===== config.mk =====
export PLATFORM = ihp-sg13g2
export DESIGN_NAME = split_sample_gen
export DESIGN_NICKNAME = d
export VERILOG_FILES = /design/src/rtl/split_sample_gen.sv
export SDC_FILE = /design/constraint.sdc
export NUM_CORES = 1
export LEC_CHECK = 0
export ABC_AREA = 1
export BUFFER_PORTS_ARGS = -buffer_cell sg13g2_buf_2
export CELL_PAD_IN_SITES_DETAIL_PLACEMENT = 1
export CELL_PAD_IN_SITES_GLOBAL_PLACEMENT = 1
export CORE_MARGIN = 20
export CORE_UTILIZATION = 42
export DETAILED_ROUTE_END_ITERATION = 12
export GPL_TIMING_DRIVEN = 0
export PLACE_DENSITY = 0.83
export SYNTH_ARGS = -nofsm -noshare
export SYNTH_HDL_FRONTEND = slang
export SYNTH_SLANG_ARGS = --single-unit

===== constraint.sdc =====
create_clock -name clk -period 1.2 [get_ports clk]
set_input_delay 0.12 -clock clk [delete_from_list [all_inputs] [get_ports clk]]
set_output_delay 0.12 -clock clk [all_outputs]
set_load 0.005 [all_outputs]

===== src/rtl/split_sample_gen.sv =====
// Candidate generator for a split_N constraint checker: proposes Galois-LFSR values one
// per cycle and hands the first value the checker accepts out through a valid/ready port.
module split_sample_gen #(
    parameter int               WIDTH     = 13,
    parameter logic [WIDTH-1:0] SEED      = 13'h0001,
    parameter logic [WIDTH-1:0] TAPS      = 13'h100D,
    parameter int               MAX_TRIES = 64,
    localparam int              TW        = $clog2(MAX_TRIES + 1)
) (
    input  logic             clk,
    input  logic             rst,
    input  logic             start,
    output logic [WIDTH-1:0] cand,
    output logic             cand_valid,
    input  logic             chk_sat,
    output logic [WIDTH-1:0] out_data,
    output logic             out_valid,
    input  logic             out_ready,
    output logic             fail,
    output logic             busy,
    output logic [TW-1:0]    tries
);

    // An all-zero seed would lock the LFSR at zero, so it is replaced by 1.
    localparam logic [WIDTH-1:0] SEED_INIT = (SEED == '0) ? WIDTH'(1) : SEED;
    localparam logic [TW-1:0]    TRIES_MAX = TW'(MAX_TRIES);

    typedef enum logic [1:0] {
        ST_IDLE,
        ST_PROPOSE,
        ST_HOLD
    } state_t;

    state_t           state_q, state_d;
    logic [WIDTH-1:0] lfsr_q, lfsr_d;
    logic [WIDTH-1:0] out_data_q, out_data_d;
    logic [TW-1:0]    tries_q, tries_d;
    logic             fail_q, fail_d;
    logic [TW-1:0]    tries_inc;

    function automatic logic [WIDTH-1:0] lfsr_step(input logic [WIDTH-1:0] v);
        return {v[WIDTH-2:0], 1'b0} ^ (v[WIDTH-1] ? TAPS : '0);
    endfunction

    assign tries_inc = tries_q + TW'(1);

    always_comb begin
        state_d    = state_q;
        lfsr_d     = lfsr_q;
        out_data_d = out_data_q;
        tries_d    = tries_q;
        fail_d     = 1'b0;
        case (state_q)
            ST_IDLE: begin
                if (start) begin
                    tries_d = '0;
                    state_d = ST_PROPOSE;
                end
            end
            ST_PROPOSE: begin
                tries_d = tries_inc;
                if (chk_sat) begin
                    // Keep the accepted value in the LFSR; it advances on hand-off.
                    out_data_d = lfsr_q;
                    state_d    = ST_HOLD;
                end else begin
                    lfsr_d = lfsr_step(lfsr_q);
                    if (tries_inc == TRIES_MAX) begin
                        fail_d  = 1'b1;
                        state_d = ST_IDLE;
                    end
                end
            end
            ST_HOLD: begin
                if (out_ready) begin
                    lfsr_d  = lfsr_step(lfsr_q);
                    state_d = ST_IDLE;
                end
            end
            default: state_d = ST_IDLE;
        endcase
    end

    always_ff @(posedge clk) begin
        if (rst) begin
            state_q    <= ST_IDLE;
            lfsr_q     <= SEED_INIT;
            out_data_q <= '0;
            tries_q    <= '0;
            fail_q     <= 1'b0;
        end else begin
            state_q    <= state_d;
            lfsr_q     <= lfsr_d;
            out_data_q <= out_data_d;
            tries_q    <= tries_d;
            fail_q     <= fail_d;
        end
    end

    assign cand       = lfsr_q;
    assign cand_valid = (state_q == ST_PROPOSE);
    assign out_valid  = (state_q == ST_HOLD);
    assign busy       = (state_q != ST_IDLE);
    assign out_data   = out_data_q;
    assign tries      = tries_q;
    assign fail       = fail_q;

endmodule


---- Word level (Yosys, flattened, before mapping) ----
Cells that the tools add are included.
word-level totals
  word-level logic and storage cells ...... 36
  bits in registers ....................... 36
  output and inout bits ................... 37
cells by class
  mux-type cells .......................... 12
  bitwise logic cells ..................... 2
  add/subtract/negate cells ............... 1
  reductions and logical operators ........ 9
  equality and inequality tests ........... 7
operator list
  operator                                                               count
  13-bit two-way mux                                                     3
  13-bit one-hot mux with 2 select lines                                 1
  7-bit one-hot mux with 2 select lines                                  1
  13-bit XOR                                                             1
  2-bit two-way mux                                                      4
  7-bit by 1-bit adder with 7-bit output, second input constant          1
  7-bit equality test, second input constant                             1
  7-bit two-way mux                                                      1
  2-bit one-hot mux with 3 select lines                                  1
  3-bit AND reduction                                                    2
  2-bit nonzero test                                                     3
  2-bit != test, second input constant                                   2
  2-bit AND reduction                                                    2
  3-bit by 1-bit != test with 1-bit output, second input constant        1
  3-bit OR reduction                                                     1
  2-bit by 1-bit equality test with 1-bit output, second input constant  1
  2-bit equality test, second input constant                             1
  2-bit logical NOT                                                      1
  2-bit by 1-bit != test with 1-bit output, second input constant        1
  1-bit two-way mux                                                      1
  1-bit inverter                                                         1

---- Logic depth before layout (Yosys ltp) ----
Gate-level depths: netlist of the first run.
  word-level depth ........................ 5
  gate-level depth with buffers ........... 8

---- Worst setup path after synthesis of the first run ----
No wires, ideal clock.
  path kind ............................... reg2reg
  start point ............................. register state_q[0]
  end point ............................... register out_data_q[10], in the netlist out_data[10]
  buffers on the path ..................... 1
  period minus slack after synthesis ...... 898 ps
  stages on the path, launching flop included .. 6
  setup slack ............................. 302 ps
  library setup time ...................... 122 ps
  arrival ................................. 776 ps
  path through ............................ dfrbpq_1 inv_4 nor3_2 buf_8 o21ai_1 a21oi_2
on the way
  word-level cells in the longest chain between the ends .. 2
RTL lines
  element                                         line  text
  start: declaration                              34    state_t state_q, state_d;
  start signal: assignment                        92    state_q <= state_d;
  2-bit by 1-bit equality test with 1-bit output  53    case (state_q)
  2-bit AND reduction (no line)                   --
  end signal: assignment                          94    out_data_q <= out_data_d;
  end: declaration                                36    logic [WIDTH-1:0] out_data_q, out_data_d;
No other way between the ends.
A chain may end at the register's enable or synchronous reset.

---- Worst setup path after layout of the first run ----
  start point ............................. register state_q[0]
  end point ............................... register out_data_q[11], in the netlist out_data[11]
Same word-level chain as after synthesis.

==> results of run 1 <==
==> power breakdown <==
part	switching, mW	internal [mW]
clock	0.272	0.284
combinational	0.124	0.0975
sequential	0.0330	1.70
total	0.429	2.08
==> critical path, delay by kind of cell (launching register included) <==
family	cells	cell delay, ns
buffers and inverters	4	0.46
flip-flops	1	0.22
AO/OA/AOI/OAI	2	0.17
AND/OR/NAND/NOR	1	0.11
==> repair_timing <==
| item | in CTS | in global routing |
|---|---|---|
| hold buffers | 0 | 0 |
| endpoints found under the setup margin | 19 | 17 |
| resized for setup | 3 | 5 |
==> per-layer routing <==
layer | share of wire, % | global-route usage [%]
Metal3 | 42 | 8.52
Metal4 | 1.2 | 0
Metal5 | 0 | 0
Metal2 | 57 | 14.9
==> flip-flops by register name (all words and copies together) (netlist names) <==
register and cells:
cand 13, out_data 13, tries 7, fail 1, state_q 2
==> worst paths after layout <==
kind / to / slack (ns) / depth (start not counted)
setup / recovery: out_data[11]$_SDFFE_PP0P_ / 0.12 / 7
hold reg to reg: tries[5]$_SDFFE_PP0P_ / 0.31 / 2
setup reg to reg: out_data[11]$_SDFFE_PP0P_ / 0.12 / 7
hold / removal: state_q[1]$_SDFFE_PP0P_ / 0.10 / 3
==> kinds of logic (layout without fill, tap and decap cells) <==
kind of cell              Yosys count  in the layout  share of synthesized area, %
and+or+nand+nor                    70             70                          18.1
buffers and inverters              43            103                          10.8
DFF                                36             36                          56.9
AOI/OAI and AO/OA                  39             39                          12.5
xor gates and xnor gates            3              3                          1.41
other                               1             36                         0.234
==> layout make-up <==
| cell class | instances | area (um^2) | share of cell area, % |
|---|---|---|---|
| tie | 36 | 261 | 6.64 |
| multi-input combinational | 112 | 1000 | 25.4 |
| clock buffer | 9 | 131 | 3.32 |
| clock inverter | 4 | 21.8 | 0.553 |
| sequential | 36 | 1770 | 44.8 |
| timing repair buffer | 47 | 423 | 10.7 |
| inverter | 26 | 149 | 3.78 |
| buffer | 17 | 187 | 4.75 |
==> cell usage in the layout, fill, tap and decap left out, drive strengths merged <==
cell type	count
buf	73
tiehi	36
dfrbpq	36
nor2	31
inv	30
a21oi	23
nand2	17
o21ai	16
nor3	15
nand3	5
xnor2	2
nand2b	1
xor2	1
nor2b	1
==> stage by stage <==
stage	power, mW	hold slack [ns]	setup WS (ns)	setup TNS (ns)
final	2.51	0.104	0.120	0
after global routing	2.61	0.109	0.0166	0
after CTS	2.53	0.0986	0.0142	0
after detailed placement	1.97	0.306	-0.0632	-0.354
after global placement	1.96	0.295	0.138	0
after floorplan	1.87	0.234	0.302	0
==> impl_metrics.csv, run 1 <==
group,metric,value,unit
detailed_routing,detailroute.via_count,1388,
power,leakagePower,186,nW
die,initial_core_utilization,43.6,%
detailed_routing,first_pass_iters,4,
clocking,clockBufferDepth,2,
logic_synthesis,post_synth_instance_area,3100,um^2
run,max-cap-violations,0,
layout,share_of_post_route_cells_with_drive_strength_above_1,25.4,%
logic_synthesis,synth.most_common_cell,"sg13g2_dfrbpq_1",
logic_synthesis,count_of_state_elements_after_synthesis,36,
worst_setup_path,worst_setup_path_startpoint,"state_q[0]$_SDFFE_PP0P_",
power,maximum_resistive_drop_on_vdd,0.00509,V
logic_synthesis,synth.top_cells.by_count,"sg13g2_dfrbpq_1 (36), sg13g2_nor2_1 (30), sg13g2_inv_1 (24), sg13g2_a21oi_1 (17)",
logic_synthesis,yosys_most_used_dff,"sg13g2_dfrbpq_1",
worst_setup_path,critPathMostFrequentCell,"sg13g2_buf_2",
place,number_of_input_and_output_port_buffers_inserted,40,
worst_setup_path,r2r_start,"state_q[0]$_SDFFE_PP0P_",
layout,number_of_standard_cells_in_the_layout_taps_in_and_fillers_out,287,
detailed_routing,routedWlPerCell,21.4,um
logic_synthesis,syn_area_per_cell,16.1,um^2
clocking,clock-sinks,36,
timing,fin_skew,0.00458,ns
worst_setup_path,startpoint_type,"flop",
timing,relative_max_transition_margin,91.1,%
worst_setup_path,critPathArrivalTime,1.18,ns
detailed_routing,route.metal4.wl,73,um
detailed_routing,detailed_route_wire_length,6.15,mm
timing,grt_setup_unrepaired,"false",
worst_setup_path,cp-end-kind,"flop",
hold_path,min_from,"out_ready",
die,site_rows,22,
detailed_routing,dr.first_iter.drc_count,56,
clocking,cts_root_buffer,"sg13g2_buf_4",
global_route,initial_antenna_violation_count,0,
global_route,grt_pass1_wl,9.77,mm
layout,final_cell_area,3940,um^2
detailed_routing,drtAntennaViolNets,0,
clocking,cts_post_setup_buffers_inserted,0,
detailed_routing,wire_length_on_metal3,2.59,mm
layout,post-route-util,55.4,%
layout,number_of_nets_in_the_final_layout,290,
timing,finalCriticalPeriod,1.08,ns
detailed_routing,detail_route.wirelength.metal2,3.48,mm
logic_synthesis,synth.largest_area_cell,"sg13g2_dfrbpq_1",
die,floorplan.die_area,15900,um^2
worst_setup_path,slowest_cell_delay_on_critical_path,0.22,ns
place,post-place-cells,274,
layout,antenna_cells_inserted,0,
layout,area.growth.synth_to_final,27.0,%
timing,maxClockFrequency,926,MHz
worst_setup_path,cp.required,1.30,ns
detailed_routing,vias_per_cell,4.84,
timing,final-hold-violation-count,0,
run_status,outcome,"finished clean",
worst_setup_path,cpMaxStageDelayCell,"sg13g2_dfrbpq_2",
hold_path,hold_path.class,"in -> reg",
global_route,first_global_vias,1518,
logic_synthesis,yosys_cell_types,22,
worst_setup_path,type_of_the_worst_setup_path,"reg -> reg",
logic_synthesis,ys_top_cells_by_area,"sg13g2_dfrbpq_1 (57%), sg13g2_nor2_1 (7.0%), sg13g2_a21oi_1 (5.0%)",
place,place.detailed.hpwl,4.88,mm
global_route,grt_max_degree,9,
logic_synthesis,synth.yosys.seq_area_share,56.9,%
die,die_w,126,um
die,taps,0,
place,place_area,3770,um^2
logic_synthesis,synth-warning-count,1,
place,gpl.final_weighted_congestion,0.485,
logic_synthesis,post_synth_top_area_share,56.9,%
global_route,grt_util_all_layers,5.65,%
die,design.core.area,7110,um^2
timing,final_max_slew_viol_count,0,
power,power-per-cell-area,637,nW/um^2
layout,fillCellCount,517,
worst_setup_path,ordered_cell_list_for_the_critical_path,"inv_4 > nor3_2 > buf_2 > buf_8 > buf_2 > o21ai_1 > a21oi_2",
worst_setup_path,critical_path_peak_fanout,8,
logic_synthesis,number_of_instances_in_the_synthesized_netlist,192,
timing,tightestPinTransition,0.224,ns
global_route,overflow,0,
clocking,tritoncts,"built",
timing,pins_over_their_fanout_limit,0,
die,top_level_ports,42,
clocking,clock_tree.htree_level_count,3,
detailed_routing,drc_errors,0,
clocking,clk_pin_slew,0.04,ns
die,floorplan.die.height,126,um
timing,timing.final.crit_share,90.0,%
clocking,clock_latency_reported_for_the_late_side_of_the_worst_skew_pair,0.22,ns
timing,finalSetupViolCount,0,
clocking,cts-buffers-inserted,9,
No activity file was read; power rests on OpenSTA's default activity.
==> inputs of run 2 (changes only) <==
--- a/config.mk
+++ b/config.mk
@@ -5,13 +5,13 @@
 export SDC_FILE = /design/constraint.sdc
 export NUM_CORES = 1
 export LEC_CHECK = 0
-export ABC_AREA = 1
 export BUFFER_PORTS_ARGS = -buffer_cell sg13g2_buf_2
 export CELL_PAD_IN_SITES_DETAIL_PLACEMENT = 1
 export CELL_PAD_IN_SITES_GLOBAL_PLACEMENT = 1
 export CORE_MARGIN = 20
-export CORE_UTILIZATION = 42
+export CORE_UTILIZATION = 43
 export DETAILED_ROUTE_END_ITERATION = 12
+export GPL_ROUTABILITY_DRIVEN = 0
 export GPL_TIMING_DRIVEN = 0
 export PLACE_DENSITY = 0.83
 export SYNTH_ARGS = -nofsm -noshare
==> impl_metrics.csv, run 2 <==
group,metric,value,unit
worst_setup_path,timing.critical_path.to,"cand[4]$_SDFFE_PP0P_",
timing,tightestPinTransition,0.239,ns
die,floorplan.die_area,15700,um^2
detailed_routing,first_pass_iters,4,
timing,grt_setup_unrepaired,"false",
timing,setup_tns,0,ns
logic_synthesis,synth_comb_area_leader,"simple AND/OR/NAND/NOR gates",
layout,share_of_post_route_cells_with_drive_strength_above_1,28.8,%
run,max-cap-violations,0,
worst_setup_path,r2r_start,"state_q[1]$_SDFFE_PP0P_",
worst_setup_path,critPathArrivalTime,1.22,ns
logic_synthesis,synth_compound_gate_area_share,9.37,%
logic_synthesis,synth-warning-count,1,
worst_setup_path,startpoint_type,"flop",
die,die_w,125,um
clocking,clock_latency_reported_for_the_late_side_of_the_worst_skew_pair,0.22,ns
worst_setup_path,reg2reg_to,"cand[4]$_SDFFE_PP0P_",
layout,multi_input_area,1170,um^2
die,site_rows,21,
timing,final_max_slew_viol_count,0,
detailed_routing,routedWlPerCell,23.8,um
worst_setup_path,critical_path_peak_fanout,8,
timing,fin_skew,0.00248,ns
global_route,grt_pass1_wl,10.2,mm
clocking,cts_root_buffer,"sg13g2_buf_4",
layout,leading_cell_types_in_the_layout_fill_and_taps_excluded,"sg13g2_buf_2 (46), sg13g2_nand2_1 (38), sg13g2_tiehi (36), sg13g2_dfrbpq_1 (35), sg13g2_buf_1 (25)",
clocking,tritoncts,"built",
global_route,grt_util_all_layers,6.01,%
die,floorplan.die.height,125,um
timing,pins_over_their_fanout_limit,0,
layout,final_cell_area,4160,um^2
place,worst_slack_at_placement,-0.359,ns
layout,post-route-util,61.6,%
logic_synthesis,number_of_instances_in_the_synthesized_netlist,186,
global_route,first_global_vias,1559,
timing,final-hold-violation-count,0,
place,post-place-cells,269,
worst_setup_path,cp-end-kind,"flop",
timing,finalSetupViolCount,0,
clocking,clock-sinks,36,
logic_synthesis,post_synth_mux_area_share,0.578,%
place,place_area,3810,um^2
layout,number_of_nets_in_the_final_layout,295,
layout,fillCellCount,480,
worst_setup_path,worst_setup_path_startpoint,"state_q[1]$_SDFFE_PP0P_",
worst_setup_path,ordered_cell_list_for_the_critical_path,"buf_16 > nand2b_2 > o21ai_1 > buf_2 > buf_1 > nand2_1 > a21oi_2",
logic_synthesis,syn_area_per_cell,16.9,um^2
detailed_routing,drtAntennaViolNets,0,
logic_synthesis,synth-simple-area-share,23.5,%
worst_setup_path,cp.required,1.30,ns
logic_synthesis,yosys_cell_types,29,
layout,layout.cells.most_common,"sg13g2_buf_2",
timing,fin_ws,0.0759,ns
detailed_routing,drc_errors,0,
worst_setup_path,reg2reg_setup_slack,0.08,ns
timing,hold_ws,0.136,ns
layout,area.growth.synth_to_final,32.5,%
detailed_routing,dr.first_iter.drc_count,58,
logic_synthesis,count_of_state_elements_after_synthesis,36,
global_route,grtUsagemetal3,9.06,%
die,design.core.area,6740,um^2
global_route,initial_antenna_violation_count,0,
timing,maxClockFrequency,890,MHz
clocking,clockBufferDepth,2,
logic_synthesis,synth.top_cells.by_count,"sg13g2_nand2_1 (40), sg13g2_dfrbpq_1 (36), sg13g2_a21oi_1 (24), sg13g2_buf_1 (14), sg13g2_nor2_1 (10)",
logic_synthesis,post_synth_top_area_share,56.2,%
worst_setup_path,type_of_the_worst_setup_path,"reg -> reg",
layout,antenna_cells_inserted,0,
clocking,clk_pin_slew,0.04,ns
power,leakagePower,149,nW
logic_synthesis,synth.largest_area_cell,"sg13g2_dfrbpq_1",
worst_setup_path,slowest_cell_delay_on_critical_path,0.22,ns
logic_synthesis,synth.yosys.seq_area_share,56.2,%
power,power-per-cell-area,580,nW/um^2
layout,number_of_standard_cells_in_the_layout_taps_in_and_fillers_out,292,
logic_synthesis,yosys_most_used_dff,"sg13g2_dfrbpq_1",
global_route,grt_metal4_usage,0,%
global_route,grtUsagemetal2,15.8,%
logic_synthesis,synth_xor_area_share,3.24,%
die,initial_core_utilization,46.5,%
detailed_routing,detailroute.via_count,1488,
global_route,overflow,0,
logic_synthesis,synth.most_common_cell,"sg13g2_nand2_1",
clocking,clock_tree.htree_level_count,3,
clocking,cts-buffers-inserted,9,
place,number_of_input_and_output_port_buffers_inserted,40,
power,maximum_resistive_drop_on_vdd,0.00343,V
global_route,grt_max_degree,9,
worst_setup_path,cpMaxStageDelayCell,"sg13g2_dfrbpq_2",
die,top_level_ports,42,
power,fin_total_pwr,2.41,mW
global_route,grt_most_used_layer,"Metal2",
logic_synthesis,post_synth_instance_area,3140,um^2
logic_synthesis,ys_top_cells_by_area,"sg13g2_dfrbpq_1 (56%), sg13g2_nand2_1 (9.3%), sg13g2_a21oi_1 (6.9%)",
detailed_routing,vias_per_cell,5.10,
die,taps,0,
worst_setup_path,reg2regPathDepth,7,
layout,sequential_cell_area,1770,um^2
timing,finalCriticalPeriod,1.12,ns
detailed_routing,detailed_route_wire_length,6.94,mm
hold_path,hold_path.class,"in -> reg",
timing,timing.final.crit_share,93.7,%
timing,relative_max_transition_margin,90.5,%
place,place.detailed.hpwl,5.13,mm
run_status,outcome,"finished clean",
## run 2: cell count changes after synthesis, sizes merged, moves of 2 or more
cell / previous run / this run
nand2: 17 / 48
inv: 26 / 6
nor2: 31 / 12
o21ai: 16 / 4
nor3: 15 / 5
nor4: 0 / 6
or2: 0 / 4
a21oi: 23 / 26
nand3: 5 / 2
xnor2: 2 / 5
buf: 17 / 19
nand2b: 1 / 3
nand3b: 0 / 2
## run 2: what timing repair did
| action | 4_1_cts | 5_1_grt |
|---|---|---|
| endpoints found under the setup margin | 20 | 19 |
| setup buffers | 6 | 5 |
| hold buffers | 0 | 0 |
| resized for setup | 16 | 7 |
| cloned | 0 | 0 |
| pin swaps | 2 | 4 |
## run 2: logic make-up after synthesis
family,after synthesis
muxes,1
buffers and inverters,25
AOI/OAI and AO/OA,31
and+or+nand+nor,85
DFF,36
other,1
xor gates and xnor gates,7
## run 2: final cells by class
class,instances,share of cell area [%]
clock inverter,4,0.524
timing repair buffer,59,14.8
buffer,18,3.67
inverter,6,0.917
clock buffer,9,3.14
sequential,36,42.5
multi-input combinational,124,28.2
tie,36,6.29
## run 2: critical path: cells and delay by family (launching register included)
kind	cells	cell delay (ns)
buffers and inverters	3	0.31
and+or+nand+nor	2	0.23
DFF	1	0.22
AOI/OAI and AO/OA	2	0.24
## run 2: worst min path at each step
stage | from | end | slack (ns) | cells after the start
finish | rst | cand[0]$_SDFFE_PP1P_ | 0.14 | 2
global route | rst | cand[0]$_SDFFE_PP1P_ | 0.13 | 2
CTS | rst | cand[0]$_SDFFE_PP1P_ | 0.13 | 2
detailed placement | out_data[11]$_SDFFE_PP0P_ | out_data[11]$_SDFFE_PP0P_ | 0.29 | 2
global placement | out_data[5]$_SDFFE_PP0P_ | out_data[5]$_SDFFE_PP0P_ | 0.29 | 2
floorplan | out_ready | state_q[1]$_SDFFE_PP0P_ | 0.26 | 2
## run 2: report_power, final
group / internal [mW] / switching, mW
logic: 0.0813 / 0.100
clock network: 0.284 / 0.283
registers: 1.64 / 0.0160
total: 2.01 / 0.399
## run 2: metal layers
layer	up-vias	share of wire [%]	wire, um
Metal1	803	-	-
Metal2	671	59	4090
Metal3	14	40	2780
Metal4	0	1.0	71
Metal5	-	0	0
==> inputs of run 3 (changes only) <==
--- a/config.mk
+++ b/config.mk
@@ -8,12 +8,13 @@
 export BUFFER_PORTS_ARGS = -buffer_cell sg13g2_buf_2
 export CELL_PAD_IN_SITES_DETAIL_PLACEMENT = 1
 export CELL_PAD_IN_SITES_GLOBAL_PLACEMENT = 1
-export CORE_MARGIN = 20
+export CORE_MARGIN = 25
 export CORE_UTILIZATION = 43
 export DETAILED_ROUTE_END_ITERATION = 12
 export GPL_ROUTABILITY_DRIVEN = 0
 export GPL_TIMING_DRIVEN = 0
 export PLACE_DENSITY = 0.83
+export REMOVE_ABC_BUFFERS = 1
 export SYNTH_ARGS = -nofsm -noshare
 export SYNTH_HDL_FRONTEND = slang
 export SYNTH_SLANG_ARGS = --single-unit
==> impl_metrics.csv, run 3 (synthesis results as in run 2) <==
group,metric,value,unit
worst_setup_path,reg2regPathDepth,6,
run,max-cap-violations,0,
clocking,tritoncts,"built",
worst_setup_path,cp-end-kind,"flop",
place,place_area,3700,um^2
power,combPwrFrac,6.0,%
timing,fin_ws,0.0637,ns
worst_setup_path,reg2reg_to,"cand[0]$_SDFFE_PP1P_",
clocking,clock_tree.htree_level_count,3,
global_route,grt_max_degree,9,
detailed_routing,detailed_route_wire_length,6.35,mm
worst_setup_path,reg2reg_setup_slack,0.06,ns
power,power_report.internal_total,1.98,mW
layout,number_of_nets_in_the_final_layout,274,
place,worst_slack_at_placement,-0.0643,ns
timing,finalCriticalPeriod,1.14,ns
hold_path,hold_path.class,"in -> reg",
timing,relative_max_transition_margin,91.1,%
power,maximum_resistive_drop_on_vdd,0.00501,V
worst_setup_path,timing.critical_path.to,"cand[0]$_SDFFE_PP1P_",
die,initial_core_utilization,44.4,%
worst_setup_path,type_of_the_worst_setup_path,"reg -> reg",
worst_setup_path,worst_setup_path_startpoint,"state_q[1]$_SDFFE_PP0P_",
clocking,cts_root_buffer,"sg13g2_buf_4",
worst_setup_path,critical_path_peak_fanout,8,
die,floorplan.die_area,18300,um^2
detailed_routing,routedWlPerCell,23.4,um
timing,maxClockFrequency,880,MHz
die,top_level_ports,42,
global_route,grt_util_all_layers,5.21,%
clocking,clockBufferDepth,2,
global_route,first_global_vias,1500,
worst_setup_path,startpoint_type,"flop",
clocking,cts_post_setup_buffers_inserted,0,
timing,final-hold-violation-count,0,
die,floorplan.die.height,135,um
worst_setup_path,critPathArrivalTime,1.25,ns
power,power.share.sequential,70.0,%
detailed_routing,wire_length_on_metal3,2.47,mm
detailed_routing,vias_per_cell,5.08,
clocking,clk_pin_slew,0.04,ns
worst_setup_path,r2r_start,"state_q[1]$_SDFFE_PP0P_",
layout,final_cell_area,3870,um^2
layout,post-route-util,54.8,%
timing,tightestPinTransition,0.223,ns
layout,number_of_standard_cells_in_the_layout_taps_in_and_fillers_out,271,
timing,fin_skew,0.00546,ns
global_route,overflow,0,
layout,layout.cells.most_common,"sg13g2_buf_2",
power,leakagePower,191,nW
timing,final_max_slew_viol_count,0,
global_route,grt_pass1_wl,10.3,mm
global_route,initial_antenna_violation_count,0,
layout,antenna_cells_inserted,0,
power,power-per-cell-area,612,nW/um^2
power,switchingPower,0.388,mW
die,taps,0,
timing,finalSetupViolCount,0,
layout,leading_cell_types_in_the_layout_fill_and_taps_excluded,"sg13g2_buf_2 (42), sg13g2_nand2_1 (40), sg13g2_dfrbpq_1 (36), sg13g2_tiehi (36), sg13g2_a21oi_1 (24)",
layout,share_of_post_route_cells_with_drive_strength_above_1,25.8,%
detailed_routing,first_pass_iters,4,
detailed_routing,detailroute.via_count,1377,
power,sw_frac_of_total,16.4,%
die,die_w,135,um
run_status,outcome,"finished clean",
detailed_routing,drtAntennaViolNets,0,
clocking,hold_buffers,0,
place,post-place-cells,258,
die,design.core.area,7070,um^2
clocking,clock_latency_reported_for_the_late_side_of_the_worst_skew_pair,0.22,ns
power,fin_total_pwr,2.37,mW
place,place.detailed.hpwl,5.07,mm
clocking,cts-buffers-inserted,9,
timing,pins_over_their_fanout_limit,0,
die,site_rows,22,
layout,area.growth.synth_to_final,23.4,%
timing,timing.final.crit_share,94.7,%
detailed_routing,drc_errors,0,
worst_setup_path,cp.required,1.31,ns
clocking,cts_resized,1,
place,number_of_input_and_output_port_buffers_inserted,41,
detailed_routing,dr.first_iter.drc_count,92,
power,clockPowerShare,24.0,%
detailed_routing,route.metal4.wl,2,um
clocking,clock-sinks,36,
detailed_routing,detail_route.wirelength.metal2,3.88,mm
-- run 3: metal layers --
metal   part of all wire [%]  vias up  track usage [%]
Metal2                    61      620             14.9
Metal4                 0.032        0                0
Metal3                    39        2             6.91
Metal1                     -      755                -
Metal5                     0        -                0
-- run 3: final cells by class --
| cell class | instances | area (um^2) |
|---|---|---|
| Multi-Input combinational cell | 124 | 1160 |
| Tie cell | 36 | 261 |
| Clock inverter | 4 | 21.8 |
| Fill cell | 493 | 3200 |
| Clock buffer | 9 | 131 |
| Sequential cell | 36 | 1760 |
| Timing Repair Buffer | 56 | 499 |
| Inverter | 6 | 38.1 |
-- run 3: power groups by stage --
| stage | Sequential (mW) | Combinational (mW) | Clock [mW] |
|---|---|---|---|
| after global routing | 1.66 | 0.163 | 0.635 |
| after CTS | 1.66 | 0.139 | 0.587 |
| after floorplan | 1.68 | 0.0713 | 0 |
| after detailed placement | 1.68 | 0.138 | 0 |
| after global placement | 1.68 | 0.123 | 0 |
| final | 1.66 | 0.143 | 0.568 |
-- run 3: worst min path at each step --
stage                              start                        end  slack, ns  depth (start not counted)
2_1_floorplan                        rst       cand[4]$_SDFFE_PP0P_       0.17                          1
3_5_place_dp   out_data[11]$_SDFFE_PP0P_  out_data[11]$_SDFFE_PP0P_       0.29                          2
4_1_cts                        out_ready    state_q[1]$_SDFFE_PP0P_       0.11                          3
6_report                       out_ready    state_q[1]$_SDFFE_PP0P_       0.12                          3
5_1_grt                        out_ready    state_q[1]$_SDFFE_PP0P_       0.12                          3
3_3_place_gp    out_data[2]$_SDFFE_PP0P_   out_data[2]$_SDFFE_PP0P_       0.29                          2
-- run 3: critical path, stage by stage, from the launching register on --
cell,delay [ns]
sg13g2_dfrbpq_1,0.19
sg13g2_buf_1,0.15
sg13g2_nor2b_2,0.13
sg13g2_a22oi_1,0.16
sg13g2_buf_8,0.14
sg13g2_mux2_1,0.16
sg13g2_or2_1,0.10
-- run 3: stage by stage --
stage,hold slack [ns],setup TNS (ns)
final,0.117,0
after global routing,0.125,-0.00513
after CTS,0.109,0
after detailed placement,0.290,-0.0798
after global placement,0.286,-4.56
after floorplan,0.170,-0.186
